[config.mk]
export PLATFORM = asap7
export DESIGN_NAME = lcd_hd44780_ctrl_flat
export DESIGN_NICKNAME = d
export VERILOG_FILES = /design/src/rtl/lcd_pkg.sv /design/src/rtl/lcd_hd44780_ctrl_if.sv /design/src/rtl/lcd_byte_xfer.sv /design/src/rtl/lcd_hd44780_ctrl.sv /design/src/flat_wrapper.sv
export SDC_FILE = /design/constraint.sdc
export NUM_CORES = 1
export LEC_CHECK = 0
export ABC_AREA = 1
export BUFFER_PORTS_ARGS = -buffer_cell BUFx2_ASAP7_75t_R
export CAP_MARGIN = 15
export CORE_AREA = 1 1 33.1 17.3
export CORNER = BC
export CTS_CLUSTER_SIZE = 8
export DETAILED_ROUTE_END_ITERATION = 8
export DIE_AREA = 0 0 34.1 18.3
export GPL_TIMING_DRIVEN = 0
export PLACE_DENSITY = 0.77
export SYNTH_ARGS = -nofsm -noshare
export SYNTH_HDL_FRONTEND = slang
export SYNTH_SLANG_ARGS = --single-unit
[constraint.sdc]
# times in ps, capacitances in fF
create_clock -name clk -period 420 [get_ports clk]
set_input_delay 42 -clock clk [delete_from_list [all_inputs] [get_ports clk]]
set_output_delay 42 -clock clk [all_outputs]
set_load 1 [all_outputs]
[src/rtl/lcd_pkg.sv]
// Shared HD44780 command bytes, state encodings and the power-up command list.
package lcd_pkg;

    localparam logic [7:0] FUNC_SET_8B2L = 8'h38;
    localparam logic [7:0] DISP_ON       = 8'h0C;
    localparam logic [7:0] CLR           = 8'h01;
    localparam logic [7:0] ENTRY_INC     = 8'h06;
    localparam logic [7:0] SET_DDRAM     = 8'h80;
    localparam logic [7:0] ROW1_BASE     = 8'h40;
    localparam int         INIT_LEN      = 6;

    typedef enum logic [1:0] {S_PWRUP, S_INIT, S_ADDR, S_CHAR} main_state_t;
    typedef enum logic [1:0] {T_IDLE, T_SETUP, T_EN, T_WAIT} xfer_state_t;

    // Function set is sent three times so the panel syncs to 8-bit mode from any state.
    function automatic logic [7:0] init_cmd(input logic [2:0] idx);
        case (idx)
            3'd0, 3'd1, 3'd2: init_cmd = FUNC_SET_8B2L;
            3'd3:             init_cmd = DISP_ON;
            3'd4:             init_cmd = CLR;
            default:          init_cmd = ENTRY_INC;
        endcase
    endfunction

endpackage

[src/rtl/lcd_hd44780_ctrl_if.sv]
// Character write port: one cell per accepted valid/ready beat.
interface lcd_hd44780_ctrl_if #(
    parameter int ROW_W = 1
);
    logic             wr_valid;
    logic             wr_ready;
    logic [ROW_W-1:0] wr_row;
    logic [5:0]       wr_col;
    logic [7:0]       wr_char;

    modport master (output wr_valid, wr_row, wr_col, wr_char, input wr_ready);
    modport slave  (input wr_valid, wr_row, wr_col, wr_char, output wr_ready);
endinterface

[src/rtl/lcd_byte_xfer.sv]
// Single-byte HD44780 bus cycle: setup, enable strobe, then post-byte wait; done pulses once at the end.
module lcd_byte_xfer
    import lcd_pkg::*;
#(
    parameter int SETUP_CYC    = 4,
    parameter int EN_CYC       = 25,
    parameter int CMD_WAIT_CYC = 2000,
    parameter int CLR_WAIT_CYC = 82000,
    parameter int CNT_W        = 17
) (
    input  logic       clk,
    input  logic       rst_n,
    input  logic       start,
    input  logic       rs,
    input  logic [7:0] data,
    output logic       done,
    output logic       lcd_en,
    output logic       lcd_rs,
    output logic [7:0] lcd_data
);

    localparam logic [CNT_W-1:0] SETUP_LAST = CNT_W'(SETUP_CYC - 1);
    localparam logic [CNT_W-1:0] EN_LAST    = CNT_W'(EN_CYC - 1);
    localparam logic [CNT_W-1:0] CMD_LAST   = CNT_W'(CMD_WAIT_CYC - 1);
    localparam logic [CNT_W-1:0] CLR_LAST   = CNT_W'(CLR_WAIT_CYC - 1);

    xfer_state_t      state;
    logic [CNT_W-1:0] cnt;
    logic [CNT_W-1:0] wait_last;

    // RS/DATA are only loaded on start, so they stay put through setup, strobe and wait.
    always_ff @(posedge clk) begin
        if (!rst_n) begin
            state     <= T_IDLE;
            cnt       <= '0;
            wait_last <= '0;
            done      <= 1'b0;
            lcd_en    <= 1'b0;
            lcd_rs    <= 1'b0;
            lcd_data  <= 8'h00;
        end else begin
            done <= 1'b0;
            case (state)
                T_IDLE: begin
                    if (start) begin
                        state     <= T_SETUP;
                        cnt       <= '0;
                        lcd_rs    <= rs;
                        lcd_data  <= data;
                        wait_last <= (!rs && data == CLR) ? CLR_LAST : CMD_LAST;
                    end
                end
                T_SETUP: begin
                    if (cnt == SETUP_LAST) begin
                        state  <= T_EN;
                        cnt    <= '0;
                        lcd_en <= 1'b1;
                    end else begin
                        cnt <= cnt + 1'b1;
                    end
                end
                T_EN: begin
                    if (cnt == EN_LAST) begin
                        state  <= T_WAIT;
                        cnt    <= '0;
                        lcd_en <= 1'b0;
                    end else begin
                        cnt <= cnt + 1'b1;
                    end
                end
                T_WAIT: begin
                    if (cnt == wait_last) begin
                        state <= T_IDLE;
                        done  <= 1'b1;
                    end else begin
                        cnt <= cnt + 1'b1;
                    end
                end
                default: state <= T_IDLE;
            endcase
        end
    end

endmodule

[src/rtl/lcd_hd44780_ctrl.sv]
// HD44780 16x2 controller: power-up init, then endless refresh of the panel from a local character buffer.
module lcd_hd44780_ctrl
    import lcd_pkg::*;
#(
    parameter int ROWS         = 2,
    parameter int COLS         = 16,
    parameter int PWRUP_CYC    = 750000,
    parameter int SETUP_CYC    = 4,
    parameter int EN_CYC       = 25,
    parameter int CMD_WAIT_CYC = 2000,
    parameter int CLR_WAIT_CYC = 82000
) (
    input  logic                clk,
    input  logic                rst_n,
    lcd_hd44780_ctrl_if.slave   wr,
    input  logic                bl_en,
    output logic                init_done,
    output logic                LCD_ON,
    output logic                LCD_BLON,
    output logic                LCD_EN,
    output logic                LCD_RS,
    output logic                LCD_RW,
    output logic [7:0]          LCD_DATA
);

    localparam int MAX_CYC = (PWRUP_CYC > CLR_WAIT_CYC) ? PWRUP_CYC : CLR_WAIT_CYC;
    localparam int CNT_W   = $clog2(MAX_CYC + 1);
    localparam int ROW_W   = (ROWS > 1) ? $clog2(ROWS) : 1;
    localparam int COL_W   = (COLS > 1) ? $clog2(COLS) : 1;
    localparam int NCELL   = ROWS * COLS;
    localparam int IDX_W   = (NCELL > 1) ? $clog2(NCELL) : 1;

    localparam logic [CNT_W-1:0] PWRUP_LAST = CNT_W'(PWRUP_CYC - 1);
    localparam logic [ROW_W-1:0] ROW_LAST   = ROW_W'(ROWS - 1);
    localparam logic [COL_W-1:0] COL_LAST   = COL_W'(COLS - 1);
    localparam logic [2:0]       INIT_LAST  = 3'(INIT_LEN - 1);

    main_state_t      state;
    logic [CNT_W-1:0] pwr_cnt;
    logic [2:0]       init_idx;
    logic [ROW_W-1:0] row;
    logic [COL_W-1:0] col;
    logic             busy;
    logic             start;
    logic             done;
    logic             xfer_rs;
    logic [7:0]       xfer_data;
    logic             ready_q;
    logic             wr_hit;
    logic [IDX_W-1:0] wr_idx;
    logic [IDX_W-1:0] rd_idx;
    logic [7:0]       cells [NCELL];

    assign wr.wr_ready = ready_q;
    assign LCD_RW      = 1'b0;

    // Out-of-range writes still complete the handshake; they just never touch the buffer.
    assign wr_hit = wr.wr_valid && ready_q &&
                    (int'(wr.wr_row) < ROWS) && (int'(wr.wr_col) < COLS);
    assign wr_idx = IDX_W'(int'(wr.wr_row) * COLS + int'(wr.wr_col));
    assign rd_idx = IDX_W'(int'(row) * COLS + int'(col));
    assign start  = (state != S_PWRUP) && !busy;

    always_comb begin
        xfer_rs   = 1'b0;
        xfer_data = 8'h00;
        case (state)
            S_INIT: xfer_data = init_cmd(init_idx);
            S_ADDR: xfer_data = SET_DDRAM | ((row != '0) ? ROW1_BASE : 8'h00);
            S_CHAR: begin
                xfer_rs   = 1'b1;
                xfer_data = cells[rd_idx];
            end
            default: ;
        endcase
    end

    always_ff @(posedge clk) begin
        if (!rst_n) begin
            for (int i = 0; i < NCELL; i++) cells[i] <= 8'h20;
        end else if (wr_hit) begin
            cells[wr_idx] <= wr.wr_char;
        end
    end

    // Each non-power-up state issues one byte, then advances on the transfer's done pulse.
    always_ff @(posedge clk) begin
        if (!rst_n) begin
            state     <= S_PWRUP;
            pwr_cnt   <= '0;
            init_idx  <= '0;
            row       <= '0;
            col       <= '0;
            busy      <= 1'b0;
            init_done <= 1'b0;
            ready_q   <= 1'b0;
            LCD_ON    <= 1'b0;
            LCD_BLON  <= 1'b0;
        end else begin
            ready_q  <= 1'b1;
            LCD_ON   <= 1'b1;
            LCD_BLON <= bl_en;
            if (start)     busy <= 1'b1;
            else if (done) busy <= 1'b0;
            case (state)
                S_PWRUP: begin
                    if (pwr_cnt == PWRUP_LAST) state <= S_INIT;
                    else                        pwr_cnt <= pwr_cnt + 1'b1;
                end
                S_INIT: begin
                    if (done) begin
                        if (init_idx == INIT_LAST) begin
                            state     <= S_ADDR;
                            row       <= '0;
                            init_done <= 1'b1;
                        end else begin
                            init_idx <= init_idx + 1'b1;
                        end
                    end
                end
                S_ADDR: begin
                    if (done) begin
                        state <= S_CHAR;
                        col   <= '0;
                    end
                end
                S_CHAR: begin
                    if (done) begin
                        if (col == COL_LAST) begin
                            state <= S_ADDR;
                            row   <= (row == ROW_LAST) ? '0 : row + 1'b1;
                        end else begin
                            col <= col + 1'b1;
                        end
                    end
                end
                default: state <= S_PWRUP;
            endcase
        end
    end

    lcd_byte_xfer #(
        .SETUP_CYC    (SETUP_CYC),
        .EN_CYC       (EN_CYC),
        .CMD_WAIT_CYC (CMD_WAIT_CYC),
        .CLR_WAIT_CYC (CLR_WAIT_CYC),
        .CNT_W        (CNT_W)
    ) u_xfer (
        .clk      (clk),
        .rst_n    (rst_n),
        .start    (start),
        .rs       (xfer_rs),
        .data     (xfer_data),
        .done     (done),
        .lcd_en   (LCD_EN),
        .lcd_rs   (LCD_RS),
        .lcd_data (LCD_DATA)
    );

endmodule
[src/flat_wrapper.sv]
// flat-port wrapper written by rule: the top's interface ports become plain ports
module lcd_hd44780_ctrl_flat import lcd_pkg::*;
#(
    parameter int ROWS         = 2,
    parameter int COLS         = 16,
    parameter int PWRUP_CYC    = 750000,
    parameter int SETUP_CYC    = 4,
    parameter int EN_CYC       = 25,
    parameter int CMD_WAIT_CYC = 2000,
    parameter int CLR_WAIT_CYC = 82000
)
  (clk, rst_n, bl_en, init_done, LCD_ON, LCD_BLON, LCD_EN, LCD_RS, LCD_RW, LCD_DATA, wr_wr_valid, wr_wr_row, wr_wr_col, wr_wr_char, wr_wr_ready);
  lcd_hd44780_ctrl_if wr_i ();
  input  logic clk;
  input  logic rst_n;
  input  logic bl_en;
  output logic init_done;
  output logic LCD_ON;
  output logic LCD_BLON;
  output logic LCD_EN;
  output logic LCD_RS;
  output logic LCD_RW;
  output logic [7:0] LCD_DATA;
  input wire logic [$bits(wr_i.wr_valid)-1:0] wr_wr_valid;
  input wire logic [$bits(wr_i.wr_row)-1:0] wr_wr_row;
  input wire logic [$bits(wr_i.wr_col)-1:0] wr_wr_col;
  input wire logic [$bits(wr_i.wr_char)-1:0] wr_wr_char;
  output wire logic [$bits(wr_i.wr_ready)-1:0] wr_wr_ready;
  assign wr_i.wr_valid = wr_wr_valid;
  assign wr_i.wr_row = wr_wr_row;
  assign wr_i.wr_col = wr_wr_col;
  assign wr_i.wr_char = wr_wr_char;
  assign wr_wr_ready = wr_i.wr_ready;
  lcd_hd44780_ctrl #(.ROWS(ROWS), .COLS(COLS), .PWRUP_CYC(PWRUP_CYC), .SETUP_CYC(SETUP_CYC), .EN_CYC(EN_CYC), .CMD_WAIT_CYC(CMD_WAIT_CYC), .CLR_WAIT_CYC(CLR_WAIT_CYC)) u_core (.clk(clk), .rst_n(rst_n), .wr(wr_i), .bl_en(bl_en), .init_done(init_done), .LCD_ON(LCD_ON), .LCD_BLON(LCD_BLON), .LCD_EN(LCD_EN), .LCD_RS(LCD_RS), .LCD_RW(LCD_RW), .LCD_DATA(LCD_DATA));
endmodule
==> summary.txt, run 1 <==
Placement
  • RePlAce Congestion: 0.6584
  • Detailed Place HPWL: 5.666 mm
  • I/O Buffers: 24

Yosys
  • Register bit total from synthesis: 326
  • Post-synthesis cell area: between 200 and 300 um^2
  • Yosys Warn Count: 1
  • Ys flop type: DFFHQNx1
  • Top post-synthesis cells by area: DFFHQNx1 34%, OAI21x1 18%, NAND3x1 13%
  • Top cell type's share of synthesized area: around 34%
  • Post-synth ARST share: 0%
  • Syn Nets: 2050
  • Unique masters post-synth: 37
  • Post-synth top area cell: DFFHQNx1
  • Sequential-to-total area share from yosys stat: 33.87%
  • Synthesized instance count: 2031
  • Synthesized area per cell: around 0.14 um^2

Timing
  • Period utilization: around three fifths
  • Final setup fails: 0
  • Final clock skew: between 9 and 10 ps
  • Fmax: approximately 3900 MHz
  • Setup TNS: 0 ps
  • Final hold vios: 0
  • RSZ-0062 raised after global routing: false
  • Slew HR: just under 70%
  • Hold slack: roughly 1.9 ps
  • Worst Tran Pin Value: around 99 ps
  • Fin crit period: roughly 250 ps
  • Slew Limit Fails: 0

Drt
  • DRT Wirelength: between 7 and 8 mm
  • Via count: 20070
  • M2 wire length: just under 3 mm
  • Initial drt markers: 356
  • M4 Routed Length: about 1.5 mm
  • Drt first pass iters: 6
  • M3 WL: between 2 and 3 mm
  • DR DRC count: 0
  • WL per Instance: 3.341 um
  • Antenna-violating nets left: 0
  • Via density: roughly 8.9

Clock tree
  • CTS sink count: about 330
  • H-tree depth: 2
  • Buffer levels on the longest clock path: 3
  • Clock Pin Slew Worst Setup and Hold Paths: 8 ps
  • Later-pin clock latency in the skew report: 75 ps
  • CTS tree: done
  • CTS buffer count: 46
  • Clk root buf: BUFx8

Die
  • Core Box Area: approximately 520 um^2
  • Die span in y: between 15 and 20 um
  • Row cnt: 60
  • Die width: around 34 um
  • Starting density of the core: ~54%
  • IO Count: 34
  • Die area: roughly 620 um^2

Power
  • Peak supply drop: about 0.0060 V
  • Static leakage: roughly 190 nW
  • Power Dens Cells: just over 10000 nW/um^2

Finish
  • Layout cell share with drive strength beyond 1: between 10% and 20%
  • Filler instances: ~2500
  • # nets final: about 2100
  • Ant diodes: 0
  • Synth-to-Final Area Change: 7.656%
  • Register area: between 90 and 100 um^2
  • Area occupied by multi-input gates: roughly 160 um^2

Critical path
  • CP endpoint kind: flip-flop
  • Crit path max-delay cell type: BUFx2
  • Crit start category: flip-flop
  • R2R Setup Slk: roughly 170 ps
  • Worst r2r src: u_core.col[1]
  • Critical Path Fanout Max: 10
  • CP max stage delay: between 40 and 50 ps
  • RR Endpoint: u_core.u_xfer.lcd_data[7]
  • CP Cell Sequence: BUFx3, INVx2, NAND2x1, BUFx2, BUFx2, OAI22x1, OAI21x1, AOI21x1, OAI21x1, AOI21x1
  • Worst path required time: roughly 480 ps
  • Worst r2r path cells: 10
  • Critical Path AT: 317 ps
  • Crit Path Class: flip-flop to flip-flop

Min path
  • Worst Hold End: u_core.cells[0][7]
  • Worst hold path type: input port to flip-flop
  • Worst Hold Launch: wr_wr_char[7]
  • Hold Path Cell Cnt: 3

Global route
  • Largest net degree at the start of global routing: 12
  • First-pass GRT wire length: 10.88 mm
  • GRT Util Overall: 14.40%
  • Global route total overflow: 0
  • Vias in the first global route: between 15000 and 20000

Job
  • Max cap viols: 0

Outcome
  • Outcome: finished, final reports clean
## area by class of cell
| type | instances | share of cell area [%] |
|---|---|---|
| Clock inverter | 1 | 0.04825 |
| Tie cell | 1 | 0.01447 |
| Timing Repair Buffer | 34 | 0.8202 |
| Multi-Input combinational cell | 1398 | 54.57 |
| Sequential cell | 326 | 31.46 |
| Buffer | 169 | 4.772 |
| Tap cell | 151 | 1.457 |
| Inverter | 137 | 2.075 |
| Clock buffer | 48 | 4.786 |
## metal layers
metal  vias up  track usage (%)  share of wire, %
M5          27            2.150               2.1
M7           -                0                 0
M6           0           0.9032              0.89
M3        1748            22.36                38
M4         195            9.102                20
M1        7021                -                 -
M2       11080            37.71                38
## cells in the mapped netlist, types with 23 or more instances
cell,n
OAI21x1,430
NAND2x1,94
INVx1,121
AND3x1,34
AOI21x1,179
NAND3x1,229
AO21x1,55
NOR2x1,218
NOR3x1,37
DFFHQNx1,326
BUFx2,121
XOR2x2,29
OAI22x1,23
## report_power, final
| group | switching [mW] | total [mW] | leakage [nW] | internal, mW |
|---|---|---|---|---|
| Sequential | 0.0117 | 1.21 | 52.4 | 1.20 |
| Clock | 0.530 | 1.50 | 14.7 | 0.972 |
| Combinational | 0.276 | 0.354 | 122 | 0.0773 |
| Total | 0.818 | 3.07 | 189 | 2.25 |
## cell families (layout without fill, tap and decap cells)
logic type / Yosys count / count (layout) / synth area share [%]
buf+inv: 306 / 389 / 7.371
simple gates: 660 / 660 / 28.00
compound gates: 709 / 709 / 29.09
other cells: 1 / 1 / 0.01558
xor+xnor: 29 / 29 / 1.657
flops: 326 / 326 / 33.87
## critical path, delay by kind of cell (launching register included)
| kind | cells | cell delay, ps |
|---|---|---|
| DFF | 1 | 35 |
| and+or+nand+nor | 1 | 14 |
| buffers and inverters | 4 | 109 |
| AOI/OAI and AO/OA | 5 | 71 |
## worst max-delay path by stage
| stage | start | end | slack, ps |
|---|---|---|---|
| finish | u_core.col[1] | u_core.u_xfer.lcd_data[7] | 166 |
| global route | u_core.col[1] | u_core.u_xfer.lcd_data[1] | 162 |
| CTS | u_core.col[1] | u_core.u_xfer.lcd_data[2] | 169 |
| detailed placement | rst_n | u_core.cells[29][7] | 162 |
| global placement | rst_n | u_core.cells[25][7] | 164 |
| floorplan | u_core.u_xfer.cnt[0] | u_core.u_xfer.cnt[0] | 207 |
## metrics by stage
step | cells | cell area (um^2) | power (mW) | worst slack [ps] | utilization [%]
floorplan | 2031 | 280.7 | 1.528 | 206.5 | -
global placement | 2206 | 286.8 | 1.582 | 164.1 | 55.30
CTS | 2265 | 302.2 | 3.060 | 169.5 | 58.25
finish | 2265 | 302.2 | 3.067 | 166.5 | 58.25
detailed placement | 2206 | 286.8 | 1.585 | 162.4 | 55.30
global route | 2265 | 302.2 | 3.122 | 162.0 | 58.25
## cell usage in the layout (no fill, tap or decap), types with 2 or more instances in the layout
master | Yosys | final
OAI21x1 | 430 | 430
BUFx16f | 0 | 42
OR5x1 | 3 | 3
NOR2x1 | 218 | 218
BUFx2 | 121 | 155
AND2x2 | 17 | 17
NAND3x1 | 229 | 229
OA21x2 | 17 | 17
AOI21x1 | 179 | 179
BUFx4f | 15 | 16
BUFx8 | 0 | 5
NAND3x2 | 4 | 4
OAI22x1 | 23 | 23
DFFHQNx1 | 326 | 326
AO21x1 | 55 | 55
AOI211x1 | 2 | 2
INVx2 | 14 | 14
BUFx3 | 11 | 11
AND4x1 | 7 | 7
XOR2x2 | 29 | 29
INVx1 | 121 | 121
NOR3x1 | 37 | 37
OR4x1 | 3 | 3
OA211x2 | 2 | 2
OR2x2 | 8 | 8
BUFx5 | 2 | 2
BUFx4 | 6 | 6
NOR2x2 | 2 | 2
NAND2x1 | 94 | 94
AND3x1 | 34 | 34
BUFx6f | 14 | 14
## state kept, by name, summed over array words and instances (netlist names)
name	count
u_core.u_xfer.lcd_rs	1
u_core.u_xfer.state	2
u_core.init_idx	3
u_core.u_xfer.lcd_data	8
u_core.init_done	1
u_core.u_xfer.wait_last	3
u_core.col	4
u_core.row	1
u_core.LCD_ON	1
u_core.state	2
u_core.pwr_cnt	20
u_core.LCD_BLON	1
u_core.u_xfer.lcd_en	1
u_core.u_xfer.cnt	20
u_core.cells	256
u_core.busy	1
u_core.u_xfer.done	1
## what timing repair did
action / in CTS / in global routing
resized for setup: 0 / 0
hold buffers: 10 / 0
setup buffers: 0 / 0
endpoints found under the hold margin: 10 / 0
(Power assumes the default switching activity.)
==> run 2: changes to the inputs <==
ABC_AREA = 0   (was 1)
CORE_AREA = 1 1 30.4 16   (was 1 1 33.1 17.3)
DIE_AREA = 0 0 31.4 17   (was 0 0 34.1 18.3)
clock period = 240 ps   (was 420 ps; I/O delays follow)
==> run 2 against run 1 <==
  * Highest routed layer unchanged
  * Maximum frequency rose by 6.4%
  * Die area is 14% lower
  * Clock skew is 1.7 ps lower
  * Cell count is 0.71% lower
  * Critical path depth is 1 lower
  * Routed wire length shrank 9.9%
==> summary.txt, run 2 <==
Yosys
  • Compound-Gate Fraction of Synth Area: 21.75% (-7.3 points)
  • Xor-xnor portion of the synthesized cell area: 1.094% (-0.56 points)
  • Post-synth top cells: 369 x AO21x1, 326 x DFFHQNx1, 295 x INVx1, 291 x AND3x1, 158 x AND2x2
  • Count leader, synth: AO21x1
  • Post-synthesis adder-cell area fraction: 0% (unchanged)
  • Top cell type's share of synthesized area: 40.51% (+6.6 points)
  • Syn Nets: 2016 (-1.7%)
  • Ys flop type: DFFHQNx1
  • Yosys Warn Count: 1 (unchanged)
  • Register bit total from synthesis: 326 (unchanged)
  • Post-synth ARST share: 0% (unchanged)
  • Main combinational cell family by area after synthesis: simple AND/OR/NAND/NOR gates
  • Unique masters post-synth: 36 (-2.7%)
  • Post-synth top area cell: DFFHQNx1
  • Simple-Gate Fraction of Synth Area: 25.96% (-2.0 points)
  • Synthesized instance count: 1997 (-1.7%)
  • Synthesized area per cell: 0.1175 um^2 (-15%)
  • Top post-synthesis cells by area: DFFHQNx1 41%, AO21x1 14%, AND3x1 11%
  • Post-synthesis cell area: 234.7 um^2 (-16%)
  • Sequential-to-total area share from yosys stat: 40.51% (+6.6 points)

Critical path
  • CP endpoint kind: flip-flop
  • CP Cell Sequence: BUFx3, BUFx3, BUFx3, AND2x2, AO21x1, AO22x1, OR3x1, AO21x1, AOI221x1
  • Worst path required time: 297 ps (-187 ps)
  • Critical Path AT: 295 ps (-22 ps)
  • Worst r2r src: u_core.col[0]
  • Worst r2r path cells: 9 (-1)
  • CP max stage delay: 36 ps (-5 ps)
  • Crit start category: flip-flop
  • RR Endpoint: u_core.u_xfer.lcd_data[3]
  • Most used cell along the critical path: BUFx3
  • R2R Setup Slk: 2 ps (-165 ps)
  • Crit Path Class: flip-flop to flip-flop
  • Critical Path Fanout Max: 10 (unchanged)
  • Crit path max-delay cell type: DFFHQNx1

Die
  • IO Count: 34 (unchanged)
  • Core Box Area: 435.4 um^2 (-16%)
  • Starting density of the core: 53.89% (-0.22 points)
  • Row cnt: 55 (-8.3%)
  • Die width: 31.40 um (-7.9%)
  • Die area: 533.8 um^2 (-14%)
  • Die span in y: 17 um (-7.1%)

Timing
  • Period utilization: 99.28% (+39 points)
  • RSZ-0062 raised after global routing: false
  • Final setup fails: 0 (unchanged)
  • Slew Limit Fails: 0 (unchanged)
  • Setup ws final: 1.735 ps (-164.8 ps)
  • Final hold vios: 0 (unchanged)
  • Fin crit period: 238.3 ps (-15.24 ps)
  • Setup TNS: 0 ps (unchanged)
  • Final clock skew: 7.715 ps (-1.739 ps)
  • Fmax: 4197 MHz (+6.4%)
  • Worst Tran Pin Value: 68.97 ps (-29.90 ps)
  • Slew HR: 78.45% (+9.3 points)

Finish
  • # nets final: 2128 (-0.19%)
  • Filler instances: 2228 (-10%)
  • Synth-to-Final Area Change: 10.38%
  • Most common cell after layout, fill and taps aside: AO21x1
  • Ant diodes: 0 (unchanged)
  • Biggest register: u_core.cells
  • Register area: 95.13 um^2 (about the same)
  • Area occupied by multi-input gates: 114.5 um^2 (-31%)
  • Layout cell share with drive strength beyond 1: 26.10% (+9.6 points)
  • Regs by FF count: u_core.cells (256), u_core.pwr_cnt (20), u_core.u_xfer.cnt (20)
  • Max reg flops: 256 (unchanged)
  • Most frequent cells in the layout: 369 x AO21x1, 321 x DFFHQNx1, 295 x INVx1

Clock tree
  • CTS buffer count: 46 (unchanged)
  • H-tree depth: 2 (unchanged)
  • Later-pin clock latency in the skew report: 74 ps (about the same)
  • Clk root buf: BUFx8
  • Buffer levels on the longest clock path: 3 (unchanged)
  • CTS tree: done
  • CTS sink count: 326 (unchanged)
  • Clock Pin Slew Worst Setup and Hold Paths: 8 ps (about the same)

Power
  • Power Dens Cells: 18980 nW/um^2 (+87%)
  • Sw Share: 20.91% (-5.8 points)
  • P_int: 3.889 mW (+73%)
  • Clock share of power: 54.6% (+5.6 points)
  • Power share of the combinational group: 3.2% (-8.3 points)
  • Psw: 1.028 mW (+26%)
  • Reg power frac: 42.2% (+2.7 points)
  • Peak supply drop: 0.009486 V (+58%)
  • Static leakage: 190.9 nW (+0.92%)

Drt
  • Via count: 19300 (-3.8%)
  • Via density: 8.581 (-3.2%)
  • Drt first pass iters: 4 (-2)
  • Initial drt markers: 588 (+65%)
  • DR DRC count: 0 (unchanged)
  • Antenna-violating nets left: 0 (unchanged)
  • DRT Wirelength: 6.817 mm (-9.9%)
  • WL per Instance: 3.031 um (-9.3%)

Global route
  • First-pass GRT wire length: 9.805 mm (-9.9%)
  • Vias in the first global route: 16590 (-4.1%)
  • GRT Util Overall: 15.07% (+0.67 points)
  • Largest net degree at the start of global routing: 12 (unchanged)
  • Global route total overflow: 0 (unchanged)

Placement
  • Setup WS pre-CTS: -11.20 ps (-173.6 ps)
  • RePlAce Congestion: 0.6542 (-0.64%)
  • Detailed Place HPWL: 4.872 mm (-14%)
  • I/O Buffers: 32 (+33%)

Min path
  • Worst hold path type: input port to flip-flop
  • Hold Path Cell Cnt: 5 (+2)
  • Worst Hold Launch: rst_n
  • Worst Hold End: u_core.LCD_ON

Job
  • Max cap viols: 0 (unchanged)

Outcome
  • Outcome: finished, final reports clean
==> run 2: changes by cell type after synthesis, sizes merged, moves of 67 or more <==
cell	before	now
INV	137	296
AOI21	179	4
OAI21	430	13
AND2	17	159
NAND3	233	1
AND3	34	291
NOR2	220	41
NAND2	95	28
AO21	55	369
==> run 2: final cells by class <==
type | instances | share of cell area, %
timing repair buffer | 64 | 1.824
buffer | 160 | 4.824
inverter | 296 | 5.004
clock buffer | 50 | 5.832
tie | 1 | 0.01689
sequential | 326 | 36.73
tap | 138 | 1.554
multi-input combinational | 1214 | 44.22
==> run 2: how the worst max path moves through the flow <==
stage / slack (ps) / start / cells after the start / end
after CTS: 0.5 / u_core.col[0] / 8 / u_core.u_xfer.lcd_data[5]
final: 2 / u_core.col[0] / 9 / u_core.u_xfer.lcd_data[3]
after global placement: -11 / rst_n / 10 / u_core.cells[26][5]
after global routing: 0.4 / u_core.col[0] / 9 / u_core.u_xfer.lcd_data[3]
after floorplan: 8 / u_core.u_xfer.cnt[9] / 6 / u_core.u_xfer.cnt[19]
after detailed placement: -11 / rst_n / 10 / u_core.cells[26][5]
==> run 2: cell families after synthesis <==
| logic type | Yosys count |
|---|---|
| and+or+nand+nor | 679 |
| xor gates and xnor gates | 16 |
| other | 1 |
| DFF | 326 |
| buffers and inverters | 456 |
| AOI/OAI and AO/OA | 519 |
==> run 2: timing repair <==
action | CTS | global route
gates resized for setup | 3 | 23
hold buffers | 28 | 0
hold endpoints to repair | 41 | 0
pin swaps | 0 | 1
setup endpoints to repair | 4 | 18
setup buffers | 0 | 4
==> run 2: critical path: cells and delay by family (launching register included) <==
kind                   cells  cell delay, ps
buffers and inverters      3              69
AOI/OAI and AO/OA          4              66
and+or+nand+nor            2              47
DFF                        1              36
==> run 2: stage by stage <==
stage | cell area, um^2 | std cells | utilization, % | power (mW) | hold slack, ps
after CTS | 258.2 | 2245 | 59.30 | 4.902 | 0.01951
final | 259.0 | 2249 | 59.48 | 4.917 | 1.688
after detailed placement | 241.0 | 2167 | 55.35 | 2.264 | 26.93
after global placement | 241.0 | 2167 | 55.35 | 2.263 | 26.80
after floorplan | 234.7 | 1997 | - | 2.222 | 14.80
after global routing | 259.0 | 2249 | 59.48 | 4.984 | 0.8160
==> run 2: per-layer routing <==
layer / track usage, % / part of all wire, % / routed length [um]
M7: 0 / 0 / 0
M3: 25.00 / 39 / 2656
M4: 8.992 / 22 / 1529
M2: 38.02 / 36 / 2423
M6: 0.4440 / 1.1 / 73
M5: 2.133 / 2.0 / 135
==> run 2: power groups by stage <==
stage          sequential (mW)  combinational [mW]  clock (mW)
2_1_floorplan             2.12              0.0982           0
3_3_place_gp              2.12               0.139           0
3_5_place_dp              2.12               0.140           0
4_1_cts                   2.08               0.151        2.67
5_1_grt                   2.07               0.159        2.75
6_report                  2.08               0.156        2.69
==> run 3: changes to the inputs <==
--- a/config.mk
+++ b/config.mk
@@ -12,3 +12,2 @@
 export CORNER = BC
-export CTS_CLUSTER_SIZE = 8
 export DETAILED_ROUTE_END_ITERATION = 8
@@ -17,2 +16,3 @@
 export PLACE_DENSITY = 0.77
+export SETUP_SLACK_MARGIN = 20.0
 export SYNTH_ARGS = -nofsm -noshare
--- a/constraint.sdc
+++ b/constraint.sdc
@@ -4,2 +4,2 @@
 set_output_delay 24 -clock clk [all_outputs]
-set_load 1 [all_outputs]
+set_load 2 [all_outputs]
==> run 3 against run 2 <==
  * Setup slack better by 7.3 ps
  * Design area is 1.2% lower
  * Core utilization is 0.72 points lower
  * Hold slack better by 1.0 ps
  * Cell count is 0.49% higher
==> summary.txt, run 3 (synthesis results as in run 2) <==
Finish
  • Design Area, Final: 255.9 um^2 (-1.2%)
  • Synth-to-Final Area Change: 9.034%
  • Biggest register: u_core.cells
  • Most common cell after layout, fill and taps aside: AO21x1
  • Filler instances: 2268 (+1.8%)
  • # nets final: 2131 (+0.14%)
  • Regs by FF count: u_core.cells (256), u_core.pwr_cnt (20), u_core.u_xfer.cnt (20)
  • Layout cell share with drive strength beyond 1: 26.91% (+0.81 points)
  • Final core utilization: 58.76% (-0.72 points)
  • Max reg flops: 256 (unchanged)
  • Most frequent cells in the layout: 369 x AO21x1, 317 x DFFHQNx1, 295 x INVx1
  • Ant diodes: 0 (unchanged)

Critical path
  • CP Cell Sequence: BUFx6f, BUFx6f, BUFx12f, AND2x2, AO21x1, AO22x1, OR3x1, AO21x1, AOI221x1
  • Worst path bufs/invs: 3 (unchanged)
  • Crit path max-delay cell type: DFFHQNx1
  • Crit start category: flip-flop
  • Critical Path AT: 285 ps (-11 ps)
  • CP max stage delay: 41 ps (+4 ps)
  • Worst r2r src: u_core.col[0]
  • CP endpoint kind: flip-flop
  • Worst path required time: 294 ps (-3 ps)
  • Crit Path Class: flip-flop to flip-flop
  • Critical Path Fanout Max: 11 (+1)
  • Worst r2r path cells: 9 (unchanged)
  • R2R Setup Slk: 9 ps (+7 ps)
  • Top delay family on crit path: compound AO/OA/AOI/OAI gates
  • RR Endpoint: u_core.u_xfer.lcd_data[3]

Timing
  • Final clock skew: 8.663 ps (+0.9488 ps)
  • Slew Limit Fails: 0 (unchanged)
  • Setup TNS: 0 ps (unchanged)
  • Worst Tran Pin Value: 69.13 ps (+0.1615 ps)
  • Period utilization: 96.22% (-3.1 points)
  • Final setup fails: 0 (unchanged)
  • Final hold vios: 0 (unchanged)
  • Fin crit period: 230.9 ps (-7.331 ps)
  • Fmax: 4330 MHz (+3.2%)
  • Hold slack: 2.693 ps (+1.005 ps)
  • Slew HR: 78.40% (about the same)
  • RSZ-0062 raised after global routing: true

Global route
  • Vias in the first global route: 16150 (-2.7%)
  • Global route total overflow: 0 (unchanged)
  • GRT Util Overall: 14.86% (-0.21 points)
  • Largest net degree at the start of global routing: 29 (+17)
  • First-pass GRT wire length: 9.655 mm (-1.5%)

Placement
  • I/O Buffers: 32 (unchanged)
  • Detailed Place HPWL: 4.831 mm (-0.83%)
  • Placed Area: 241.1 um^2 (about the same)
  • RePlAce Congestion: 0.6557 (+0.23%)

Min path
  • Worst Hold End: u_core.LCD_BLON
  • Hold Path Cell Cnt: 5 (unchanged)
  • Worst hold path type: input port to flip-flop
  • Worst Hold Launch: bl_en

Clock tree
  • Clock Pin Slew Worst Setup and Hold Paths: 16 ps (+8 ps)
  • CTS sink count: 326 (unchanged)
  • CTS buffer count: 16 (-65%)
  • Later-pin clock latency in the skew report: 70 ps (-4 ps)
  • Clk root buf: BUFx8
  • H-tree depth: 1 (-1)
  • Buffer levels on the longest clock path: 3 (unchanged)
  • CTS tree: done

Drt
  • WL per Instance: 2.990 um (-1.3%)
  • DR DRC count: 0 (unchanged)
  • Drt first pass iters: 4 (unchanged)
  • Via density: 8.396 (-2.2%)
  • Antenna-violating nets left: 0 (unchanged)
  • Initial drt markers: 579 (-1.5%)
  • DRT Wirelength: 6.758 mm (-0.87%)
  • Via count: 18980 (-1.7%)

Power
  • Static leakage: 192.7 nW (+0.93%)
  • Power share of the combinational group: 4.2% (+1.0 points)
  • Power Dens Cells: 14590 nW/um^2 (-23%)
  • Power Total: 3.733 mW (-24%)
  • Peak supply drop: 0.006670 V (-30%)
  • Psw: 0.8397 mW (-18%)
  • Reg power frac: 54.9% (+13 points)
  • P_int: 2.893 mW (-26%)
  • Sw Share: 22.50% (+1.6 points)
  • Clock share of power: 40.9% (-14 points)

Die
  • IO Count: 34 (unchanged)
  • Core Box Area: 435.4 um^2 (unchanged)
  • Die area: 533.8 um^2 (unchanged)
  • Die width: 31.40 um (unchanged)
  • Starting density of the core: 53.89% (unchanged)
  • Row cnt: 55 (unchanged)
  • Die span in y: 17 um (unchanged)

Job
  • Max cap viols: 0 (unchanged)

Outcome
  • Outcome: finished, final reports clean
## run 3: cell types whose count changed in the layout (fill, tap and decap cells not counted), sizes merged
cell and change:
BUF +9, INV +2
## run 3: worst reg2reg max path, stage delays in order (launching register included)
cell and delay (ps):
DFFHQNx1 41, BUFx6f 20, BUFx6f 20, BUFx12f 27
AND2x2 21, AO21x1 16, AO22x1 21, OR3x1 21
AO21x1 19, AOI221x1 12
## run 3: worst max-delay path by stage
stage,startpoint,end,slack (ps),cells after the start
after global placement,rst_n,u_core.cells[26][5],-13,10
after floorplan,u_core.u_xfer.cnt[3],u_core.u_xfer.cnt[19],10,7
after global routing,u_core.col[0],u_core.u_xfer.lcd_data[3],9,9
after detailed placement,rst_n,u_core.cells[26][5],-12,10
final,u_core.col[0],u_core.u_xfer.lcd_data[3],9,9
after CTS,u_core.col[0],u_core.u_xfer.lcd_data[5],18,9
## run 3: layer usage
metal  GRT usage [%]  routed length (um)  vias to the layer above
M7                 0                   0                        -
M3             24.71                2653                     1971
M1                 -                   -                     6893
M4             9.042                1512                      161
M5             1.722                 122                       18
M6            0.2163                  26                        0
M2             37.72                2443                     9932
## run 3: area by class of cell
cell class              count  area, um^2  share of cell area [%]
plain buffers             160       14.20                   5.550
clock buffers              26       6.853                   2.678
clock inverters             2      0.1458                 0.05698
inverters                 296       12.99                   5.077
multi-input cells        1214       114.6                   44.79
flip-flops and latches    326       95.19                   37.20
well taps                 138       4.024                   1.573
tie cells                   1     0.04374                 0.01710
repair buffers             97       7.815                   3.054
## run 3: through the flow
step | std cells | worst slack [ps]
2_1_floorplan | 1997 | 9.679
3_3_place_gp | 2167 | -12.82
3_5_place_dp | 2167 | -11.58
4_1_cts | 2239 | 18.16
5_1_grt | 2260 | 9.287
6_report | 2260 | 9.066
## run 3: power groups by stage
stage	combinational (mW)	clock [mW]	sequential [mW]
floorplan	0.0987	0	2.12
global placement	0.140	0	2.12
detailed placement	0.140	0	2.12
CTS	0.151	1.52	2.05
global route	0.160	1.58	2.05
finish	0.157	1.53	2.05
## run 3: what timing repair did
action                                 CTS  global route
resized for setup                       65            15
setup endpoints to repair               24            33
cloned                                   2             1
pin swaps                               11            14
endpoints found under the hold margin   30             0
setup buffers                           17            20
hold buffers                            25             0
